`config.mk`:
```
export PLATFORM = ihp-sg13g2
export DESIGN_NAME = serial_sub16_flat
export DESIGN_NICKNAME = d
export VERILOG_FILES = /design/src/rtl/serial_arith_pkg.sv /design/src/rtl/serial_sub16_if.sv /design/src/rtl/full_adder_bit.sv /design/src/rtl/serial_sub16.sv /design/src/flat_wrapper.sv
export SDC_FILE = /design/constraint.sdc
export NUM_CORES = 1
export LEC_CHECK = 0
export ABC_AREA = 1
export BUFFER_PORTS_ARGS = -buffer_cell sg13g2_buf_2
export CORE_MARGIN = 24
export CORE_UTILIZATION = 53
export CTS_CLUSTER_SIZE = 8
export DETAILED_ROUTE_END_ITERATION = 8
export PLACE_DENSITY = 0.79
export RECOVER_POWER = 25
export SYNTH_ARGS = -nofsm -noshare
export SYNTH_HDL_FRONTEND = slang
export SYNTH_SLANG_ARGS = --single-unit
```
`constraint.sdc`:
```
create_clock -name clk -period 1.3 [get_ports clk]
set_input_delay 0.195 -clock clk [delete_from_list [all_inputs] [get_ports clk]]
set_output_delay 0.195 -clock clk [all_outputs]
set_load 0.03 [all_outputs]
```
`src/rtl/serial_arith_pkg.sv`:
```
// Shared constants for the bit-serial arithmetic blocks: default width and FSM encoding.
package serial_arith_pkg;

  localparam int DEF_WIDTH = 16;

  typedef enum logic [1:0] {
    IDLE = 2'd0,
    RUN  = 2'd1,
    DONE = 2'd2
  } state_t;

endpackage

```
`src/rtl/serial_sub16_if.sv`:
```
// Operand/result bundle between the negator-side requester and the serial subtractor.
interface serial_sub16_if #(parameter int WIDTH = serial_arith_pkg::DEF_WIDTH);

  logic             start;
  logic [WIDTH-1:0] a;
  logic [WIDTH-1:0] b_bar;
  logic [WIDTH-1:0] diff;
  logic             borrow;
  logic             overflow;
  logic             busy;
  logic             done;

  modport master (
    output start, a, b_bar,
    input  diff, borrow, overflow, busy, done
  );

  modport slave (
    input  start, a, b_bar,
    output diff, borrow, overflow, busy, done
  );

endinterface

```
`src/rtl/full_adder_bit.sv`:
```
// One-bit full adder from two-input NANDs, matching the gate-level style of the negator.
module full_adder_bit (
  input  logic x,
  input  logic y,
  input  logic cin,
  output logic s,
  output logic cout
);

  logic n1, n2, n3, h, n5, n6, n7;

  // Classic nine-NAND adder: first half-adder on x/y, second on h/cin.
  assign n1   = ~(x & y);
  assign n2   = ~(x & n1);
  assign n3   = ~(y & n1);
  assign h    = ~(n2 & n3);
  assign n5   = ~(h & cin);
  assign n6   = ~(h & n5);
  assign n7   = ~(cin & n5);
  assign s    = ~(n6 & n7);
  assign cout = ~(n1 & n5);

endmodule

```
`src/rtl/serial_sub16.sv`:
```
// Bit-serial subtractor: a + b_bar + 1, LSB first, one full adder and a registered carry.
module serial_sub16
  import serial_arith_pkg::*;
#(
  parameter int WIDTH = DEF_WIDTH
) (
  input  logic          clk,
  input  logic          rst,
  serial_sub16_if.slave bus
);

  localparam int CW = $clog2(WIDTH);

  state_t           state, state_nxt;
  logic [WIDTH-1:0] a_sr, b_sr, res_sr;
  logic [WIDTH-1:0] diff_q;
  logic             borrow_q, ovf_q;
  logic             carry;
  logic [CW-1:0]    cnt;
  logic             fa_s, fa_cout;
  logic             last_bit;

  full_adder_bit u_fa (
    .x    (a_sr[0]),
    .y    (b_sr[0]),
    .cin  (carry),
    .s    (fa_s),
    .cout (fa_cout)
  );

  assign last_bit = (cnt == CW'(WIDTH-1));

  always_comb begin
    state_nxt = state;
    case (state)
      IDLE:    if (bus.start) state_nxt = RUN;
      RUN:     if (last_bit)  state_nxt = DONE;
      DONE:    state_nxt = IDLE;
      default: state_nxt = IDLE;
    endcase
  end

  always_ff @(posedge clk) begin
    if (rst) begin
      state    <= IDLE;
      a_sr     <= '0;
      b_sr     <= '0;
      res_sr   <= '0;
      diff_q   <= '0;
      borrow_q <= 1'b0;
      ovf_q    <= 1'b0;
      carry    <= 1'b0;
      cnt      <= '0;
    end else begin
      state <= state_nxt;
      case (state)
        IDLE: if (bus.start) begin
          a_sr  <= bus.a;
          b_sr  <= bus.b_bar;
          carry <= 1'b1;  // the +1 of two's-complement negation
          cnt   <= '0;
        end
        RUN: begin
          a_sr   <= a_sr >> 1;
          b_sr   <= b_sr >> 1;
          res_sr <= {fa_s, res_sr[WIDTH-1:1]};
          carry  <= fa_cout;
          cnt    <= cnt + 1'b1;
          // On the MSB bit, 'carry' is still the carry into the MSB.
          if (last_bit) begin
            diff_q   <= {fa_s, res_sr[WIDTH-1:1]};
            borrow_q <= ~fa_cout;
            ovf_q    <= carry ^ fa_cout;
          end
        end
        default: ;
      endcase
    end
  end

  assign bus.diff     = diff_q;
  assign bus.borrow   = borrow_q;
  assign bus.overflow = ovf_q;
  assign bus.busy     = (state == RUN);
  assign bus.done     = (state == DONE);

endmodule

```
`src/flat_wrapper.sv`:
```
// flat-port wrapper written by rule: the top's interface ports become plain ports
module serial_sub16_flat import serial_arith_pkg::*;
#(
  parameter int WIDTH = DEF_WIDTH
)
  (clk, rst, bus_start, bus_a, bus_b_bar, bus_diff, bus_borrow, bus_overflow, bus_busy, bus_done);
  serial_sub16_if #(.WIDTH(WIDTH)) bus_i ();
  input  logic clk;
  input  logic rst;
  input wire logic [$bits(bus_i.start)-1:0] bus_start;
  input wire logic [$bits(bus_i.a)-1:0] bus_a;
  input wire logic [$bits(bus_i.b_bar)-1:0] bus_b_bar;
  output wire logic [$bits(bus_i.diff)-1:0] bus_diff;
  output wire logic [$bits(bus_i.borrow)-1:0] bus_borrow;
  output wire logic [$bits(bus_i.overflow)-1:0] bus_overflow;
  output wire logic [$bits(bus_i.busy)-1:0] bus_busy;
  output wire logic [$bits(bus_i.done)-1:0] bus_done;
  assign bus_i.start = bus_start;
  assign bus_i.a = bus_a;
  assign bus_i.b_bar = bus_b_bar;
  assign bus_diff = bus_i.diff;
  assign bus_borrow = bus_i.borrow;
  assign bus_overflow = bus_i.overflow;
  assign bus_busy = bus_i.busy;
  assign bus_done = bus_i.done;
  serial_sub16 #(.WIDTH(WIDTH)) u_core (.clk(clk), .rst(rst), .bus(bus_i));
endmodule
```
==> results of run 1 <==
==> final timing paths <==
| kind | startpoint | end |
|---|---|---|
| min reg2reg | u_core.res_sr[2] | u_core.bus.diff[1] |
| max | u_core.state[0] | bus_busy |
| min | bus_b_bar[15] | u_core.b_sr[15] |
| max reg2reg | u_core.state[0] | u_core.res_sr[13] |
==> where the power goes <==
part / switching [uW] / total (uW) / internal (uW)
logic: 248 / 411 / 163
registers: 63.6 / 3250 / 3180
clock network: 595 / 1540 / 945
total: 906 / 5200 / 4290
==> flip-flops by register name, indices dropped and copies added, names as in the netlist <==
signal               flops
u_core.bus.borrow        1
u_core.a_sr             16
u_core.res_sr           15
u_core.bus.overflow      1
u_core.state             2
u_core.cnt               4
u_core.b_sr             16
u_core.bus.diff         16
u_core.carry             1
==> routing by layer <==
layer   global-route usage  vias to the layer above
Metal5                   0                        -
Metal4                   0                        0
Metal3              0.0988                       42
Metal2               0.170                     1216
Metal1                   -                     1566
==> worst max-delay path, stage by stage, from the launching register on <==
cell and delay, ns:
dfrbpq_2 0.20, inv_1 0.06, nor2_2 0.07, buf_1 0.10, buf_4 0.12, buf_4 0.12
==> through the flow <==
stage	util	power, uW	instance area, sq um	std cells
detailed placement	0.661	3670	7190	514
floorplan	-	3530	6560	442
global route	0.701	5390	7620	540
CTS	0.703	5220	7640	540
global placement	0.661	3650	7190	514
finish	0.701	5200	7620	540
==> Yosys cell counts, drive strengths merged <==
cell     n  area [sq um]
a21oi   83           753
dfrbpq  72          3530
o21ai   49           445
nand2   45           330
nor2b   30           272
buf     27           236
inv     23           127
nand3   17           154
nor2    17           127
nor3     5          45.4
nand2b   2          18.1
tiehi    1          7.26
==> area by class of cell <==
cell class                      instances  area (sq um)  area share
Tie cell                               72           523      0.0686
Timing Repair Buffer                  100           858       0.113
Inverter                               23           127      0.0167
Multi-Input combinational cell        248          2150       0.282
Clock buffer                           17           392      0.0514
Clock inverter                          8          43.5     0.00571
Sequential cell                        72          3530       0.463
==> cells by family after synthesis <==
group	after synthesis	synth area share
simple gates	116	0.157
buf+inv	50	0.0601
flops	72	0.584
other cells	1	0.00120
compound gates	132	0.198
==> what timing repair did <==
action                     in CTS  in global routing
setup endpoints to repair       1                  4
gates resized for setup         3                  3
pin swaps                       0                  0
hold buffers                    0                  0
setup buffers                   1                  0
==> metrics.cfg, run 1 <==
[global_route]
track_usage=0.0651
grt_max_degree=17
grt_pass1_wl_mm=17.6
grt_pass1_vias=2932
antenna_found_initial=0
gr-total-overflow=0

[worst_setup_path]
cp_max_fo=8
start_kind=register
worstSetupPathType=reg -> out
reg2reg_slack_ns=0.17
crit_path_end_kind=primary output
cp_data_required_time_ns=1.11
reg2reg_depth=8
arrival_ns=1.00

[finish]
final_common_cell=a21oi_1
antenna_cells=0
nFillCells=530
mostFrequentLayoutCells=a21oi_1, tiehi, dfrbpq_1, buf_1, o21ai_1
layout-drive-gt1-share=0.124
nNetsFinal=569
areaGrowthSynthToFinish_pct=26.1

[detailed_routing]
drt-pass1-iter-count=4
metal4WireLength_microns=255
drt-total-wl_mm=10.7
drc=0
drtIter0Drc=155
wl_metal2_mm=6.04
via_per_inst=5.23
wire_per_inst_microns=19.8
vias=2824
ant_nets=0
route.metal3.wl_mm=4.41
routed.top_layer=Metal4

[hold_path]
hold_path_class=in -> reg
whs_path_depth=3

[synth]
synth-warning-count=1
ys_seq_elements=72
synth_area_per_cell_sq_um=16.3
ys_types=17
synth_seq_area_share=0.584
synthCells=371
syn-cell-area_sq_um=6040

[timing]
slew_headroom=0.923
slew_viol_final=0
holdWs_ns=0.0441
fmaxAchievable_ghz=0.834
post-route-period-util=0.922
drv_fanout=1
period_needed_ns=1.20
hold_viol=0
finalClockSkew_ns=0.00376
setup_viol=0
timing.final.ws_setup_ns=0.101
tightest_slew_ns=0.194
setup-tns-final_ns=0
grt_setup_unrepaired=no

[floorplanning]
dieHeight_microns=155
nWellTaps=0
fp.dieW_microns=155
dieArea_sq_um=24000
coreArea_sq_um=10900
row_count=27
io_pins=55
start_util=0.556

[clock_network]
cts.path.max_buffers=2
h-tree-depth=4
clkLatencyLatePin_ns=0.34
numCtsBuffers=17
cts_root_buffer=buf_4
cts.clk_slew.worst_paths_ns=0.03
clock_sinks=72
cts_tree=built

[power]
leakage_uw=0.244
powerDensity_nw_per_um2=682
ir_drop_mv=7.44

[placement]
port_buffers=54
place_ws_ns=0.165
hpwlAfterDp_mm=8.27
gp_congestion=0.495

[status]
status=finished, violations left
violations=max-fanout violations

[run]
maxCapViolCount=0

Power figures use the tool's default switching activity.
==> inputs of run 2 (changes only) <==
--- a/config.mk
+++ b/config.mk
@@ -15,4 +15,5 @@
 export RECOVER_POWER = 25
 export SYNTH_ARGS = -nofsm -noshare
 export SYNTH_HDL_FRONTEND = slang
+export SYNTH_HIERARCHICAL = 1
 export SYNTH_SLANG_ARGS = --single-unit
==> run 2 against run 1 <==
The flow still finishes with violations (max-fanout violations). Synthesized cell count up 18%. Clock-buffer cell count stayed put. Clock skew is essentially flat. Global-route usage is 0.080 points higher. Critical path type unchanged. Largest cell class unchanged. Highest routed layer unchanged.
==> metrics.cfg, run 2 <==
[detailed_routing]
vias=3083
ant_nets=0
route.metal3.wl_mm=4.76
drc=0
via_per_inst=5.11
drt-total-wl_mm=11.8
drtIter0Drc=190
metal4WireLength_microns=232
wl_metal2_mm=6.77
wire_per_inst_microns=19.5
drt-pass1-iter-count=4

[timing]
setup-tns-final_ns=0
grt_setup_unrepaired=no
tightest_slew_ns=0.402
finalClockSkew_ns=0.00425
slew_viol_final=0
post-route-period-util=0.898
slew_headroom=0.840
period_needed_ns=1.17
setup_viol=0
hold_viol=0
fmaxAchievable_ghz=0.857
drv_fanout=1

[hold_path]
hold_path_class=in -> reg

[floorplanning]
dieHeight_microns=158
io_pins=55
start_util=0.553
coreArea_sq_um=11700
dieArea_sq_um=25100
fp.dieW_microns=158
nWellTaps=0
row_count=28

[finish]
layout-drive-gt1-share=0.103
antenna_cells=0
areaGrowthSynthToFinish_pct=22.6
final_common_cell=o21ai_1
mostFrequentLayoutCells=o21ai_1, dfrbpq_1, tiehi, nor2_1, buf_1
multi_input_area_sq_um=2320
seq_area_sq_um=3530
nFillCells=603
nNetsFinal=632

[power]
ir_drop_mv=4.89
powerDensity_nw_per_um2=650
leakage_uw=0.271
p_total_uw=5150

[clock_network]
numCtsBuffers=17
h-tree-depth=4
cts.clk_slew.worst_paths_ns=0.03
clkLatencyLatePin_ns=0.33
cts_tree=built
clock_sinks=72
hold_buffers=0
cts_root_buffer=buf_4
cts.path.max_buffers=2

[status]
status=finished, violations left
violations=max-fanout violations

[worst_setup_path]
reg2reg_slack_ns=0.19
cp_top_family=buffers and inverters
start_kind=register
arrival_ns=0.97
path_cells=inv_1 -> nor2_2 -> buf_4 -> buf_2
cp_data_required_time_ns=1.11
cp_max_fo=6
worstSetupPathType=reg -> out
cpPeakStageDelay_ns=0.23
path_buf_inv=3
crit_path_end_kind=primary output
crit_slowest_cell=dfrbpq_1

[synth]
yosysTopAreaCell=dfrbpq_1
synthFlopType=dfrbpq_1
ys_types=20
synth_area_per_cell_sq_um=14.8
synth_top_area_share=0.546
syn-cell-area_sq_um=6460
synthCells=436
synth_seq_area_share=0.546
yosysMostFrequentCell=o21ai_1
synthTopCellsByArea=dfrbpq_1, o21ai_1, nor2_1
ys_seq_elements=72
synth-warning-count=5
synthTopCellsByCount=o21ai_1, dfrbpq_1, nor2_1

[global_route]
metal3_usage=0.0964
metal2_usage=0.176
gr-total-overflow=0
antenna_found_initial=0
grt_max_degree=17
grt_pass1_wl_mm=19.5
grt_util_metal4=0
grt_busiest_layer=Metal2
track_usage=0.0659
grt_pass1_vias=3172

[placement]
port_buffers=54
hpwlAfterDp_mm=9.22
gp_congestion=0.483

[run]
maxCapViolCount=0

-- run 2: layout make-up --
type,count,share of cell area
inverters,54,0.0375
tie cells,72,0.0659
repair buffers,101,0.104
clock inverters,8,0.00549
multi-input cells,279,0.293
clock buffers,17,0.0494
flip-flops and latches,72,0.445
-- run 2: repair_timing --
action                                 CTS  global route
resized for setup                        0             2
endpoints found under the hold margin    0             0
setup endpoints to repair                0             1
setup buffers                            0             1
-- run 2: where the power goes --
| part | internal [uW] | switching (uW) |
|---|---|---|
| logic | 145 | 257 |
| registers | 3160 | 55.5 |
| clock network | 944 | 594 |
| total | 4250 | 907 |
-- run 2: worst paths after layout --
path	cells after the start	to	start
hold reg to reg	2	u_core/bus.overflow	u_core/bus.overflow
hold / removal	2	u_core/bus.diff[15]	rst
setup reg to reg	8	u_core/a_sr[8]	u_core/state[1]
setup / recovery	4	bus_busy	u_core/state[0]
-- run 2: kinds of logic after synthesis --
| group | after synthesis | synth area share |
|---|---|---|
| other cells | 1 | 0.00112 |
| flops | 72 | 0.546 |
| simple gates | 157 | 0.186 |
| compound gates | 120 | 0.169 |
| xor+xnor | 2 | 0.00449 |
| buf+inv | 84 | 0.0937 |
-- run 2: metrics by stage --
stage / std cells / hold slack [ns] / util / area, sq um / worst slack, ns
4_1_cts: 602 / 0.0393 / 0.680 / 7950 / 0.00368
5_1_grt: 603 / 0.0323 / 0.679 / 7930 / 0.0409
2_1_floorplan: 507 / 0.265 / - / 6980 / 0.458
3_3_place_gp: 577 / 0.279 / 0.643 / 7510 / 0.236
3_5_place_dp: 577 / 0.279 / 0.643 / 7510 / 0.208
6_report: 603 / 0.0523 / 0.679 / 7930 / 0.133
-- run 2: per-layer routing --
layer	share of wire	vias up
Metal5	0	-
Metal4	0.020	0
Metal3	0.40	54
Metal2	0.58	1322
Metal1	-	1707
==> inputs of run 3 (changes only) <==
--- a/config.mk
+++ b/config.mk
@@ -15,5 +15,4 @@
 export RECOVER_POWER = 25
 export SYNTH_ARGS = -nofsm -noshare
 export SYNTH_HDL_FRONTEND = slang
-export SYNTH_HIERARCHICAL = 1
 export SYNTH_SLANG_ARGS = --single-unit
==> constraint.sdc (replaced) <==
create_clock -name clk -period 1.1 [get_ports clk]
set_input_delay 0.165 -clock clk [delete_from_list [all_inputs] [get_ports clk]]
set_output_delay 0.165 -clock clk [all_outputs]
set_load 0.03 [all_outputs]
==> run 3 against run 2 <==
The run still ends with max-fanout violations unresolved. Largest power group unchanged. Critical path type unchanged. Non-clock buffer count is 1 higher. Register-to-register slack got worse by 0.08 ns. Core utilization is 3.1 points higher. Combinational power increased by 30%. Design area is 2.6% lower. Largest cell class unchanged. Wire length is 6.6% lower. Sequential power is 20% higher. Highest routed layer unchanged. Sequential share of layout area is 1.2 points higher. Clock power grew 18%. Via count down 8.0%.
==> metrics.cfg, run 3 (same netlist as run 1, synthesis figures left out) <==
[finish]
final_cell_area_sq_um=7720
mostFrequentLayoutCells=a21oi_1, tiehi, dfrbpq_1, o21ai_1, buf_2
areaGrowthSynthToFinish_pct=27.8
nNetsFinal=571
final_cells=542
antenna_cells=0
layout-drive-gt1-share=0.149
nFillCells=527
post-route-util=0.710
final_common_cell=a21oi_1

[power]
ir_drop_mv=7.10
powerDensity_nw_per_um2=801
leakage_uw=0.240

[detailed_routing]
drc=0
drt-total-wl_mm=11.0
drtIter0Drc=138
ant_nets=0
via_per_inst=5.23
wire_per_inst_microns=20.3
drt-pass1-iter-count=4
vias=2836

[worst_setup_path]
crit_slowest_cell=dfrbpq_2
rr_endpoint=u_core.b_sr[8]
worstSetupPathType=reg -> out
cp_top_family=buffers and inverters
cpPeakStageDelay_ns=0.21
reg2reg_slack_ns=0.11
crit_path_end_kind=primary output
path_cells=inv_4 -> nor2_2 -> buf_2 -> buf_8 -> buf_16
start_kind=register
cp_data_required_time_ns=0.94
reg2reg_depth=8
arrival_ns=0.87
cp_max_fo=6
reg2reg_from=u_core.state[0]
path_buf_inv=4

[timing]
grt_setup_unrepaired=yes
hold_viol=0
timing.final.ws_setup_ns=0.0603
tightest_slew_ns=0.190
slew_viol_final=0
fmaxAchievable_ghz=0.962
period_needed_ns=1.04
slew_headroom=0.924
setup_viol=0
post-route-period-util=0.945
drv_fanout=1
finalClockSkew_ns=0.00494
setup-tns-final_ns=0

[global_route]
grt_max_degree=17
grt_pass1_wl_mm=17.7
grt_pass1_vias=2893
gr-total-overflow=0
antenna_found_initial=0
track_usage=0.0656

[floorplanning]
coreArea_sq_um=10900
dieArea_sq_um=24000
dieHeight_microns=155
row_count=27
io_pins=55
nWellTaps=0
start_util=0.556
fp.dieW_microns=155

[clock_network]
h-tree-depth=4
cts_root_buffer=buf_4
numCtsBuffers=17
cts.clk_slew.worst_paths_ns=0.03
clkLatencyLatePin_ns=0.33
clock_sinks=72
hold_buffers=0
cts.path.max_buffers=2
cts_tree=built

[hold_path]
hold_path_class=in -> reg
hp-start=bus_a[15]
whs_path_depth=3
min_to=u_core.a_sr[15]

[run]
maxCapViolCount=0

[placement]
postPlaceCellArea_sq_um=7200
place_ws_ns=-0.000755
hpwlAfterDp_mm=8.41
gp_congestion=0.497
port_buffers=54
dp.cells=512

[status]
status=finished, violations left
violations=max-fanout violations

==> run 3: through the flow <==
stage / hold slack, ns / power, uW
floorplan: 0.266 / 4170
global route: 0.0105 / 6420
finish: 0.0226 / 6190
global placement: 0.273 / 4320
detailed placement: 0.280 / 4350
CTS: 0.00801 / 6200
==> run 3: worst reg2reg max path, stage delays in order (launching register included) <==
cell,delay (ns)
dfrbpq_2,0.21
inv_4,0.03
nor2_2,0.05
buf_1,0.09
buf_4,0.11
buf_1,0.15
nor2b_1,0.06
a21oi_1,0.08
a21oi_1,0.08
==> run 3: how the worst max path moves through the flow <==
| stage | startpoint | depth (start not counted) | slack (ns) | to |
|---|---|---|---|---|
| 4_1_cts | u_core.state[0] | 5 | 0.01 | bus_busy |
| 6_report | u_core.state[0] | 5 | 0.06 | bus_busy |
| 3_5_place_dp | u_core.state[0] | 7 | -0.0008 | u_core.res_sr[12] |
| 5_1_grt | u_core.state[0] | 5 | -0.01 | bus_busy |
| 3_3_place_gp | u_core.state[0] | 7 | 0.07 | u_core.res_sr[13] |
| 2_1_floorplan | u_core.state[0] | 6 | 0.18 | u_core.res_sr[10] |
==> run 3: timing repair <==
| item | in CTS | in global routing |
|---|---|---|
| resized for setup | 7 | 8 |
| setup buffers | 2 | 3 |
| setup endpoints to repair | 3 | 40 |
| pin swaps | 1 | 2 |
| gates cloned | 0 | 0 |
==> run 3: layer usage <==
| metal | global-route usage | wire (microns) |
|---|---|---|
| Metal5 | 0 | 0 |
| Metal3 | 0.0959 | 4570 |
| Metal2 | 0.176 | 6140 |
| Metal4 | 0 | 276 |
==> run 3: layout make-up <==
class,instances,area (sq um),area share
Timing Repair Buffer,102,953,0.123
Clock inverter,8,43.5,0.00564
Sequential cell,72,3530,0.457
Multi-Input combinational cell,248,2150,0.278
Tie cell,72,523,0.0677
Inverter,23,132,0.0172
Clock buffer,17,392,0.0508
==> run 3: report_power, final <==
group          switching [uW]  total [uW]  internal (uW)
Clock                     709        1820           1120
Sequential               77.1        3840           3760
Combinational             300         521            222
Total                    1090        6190           5100
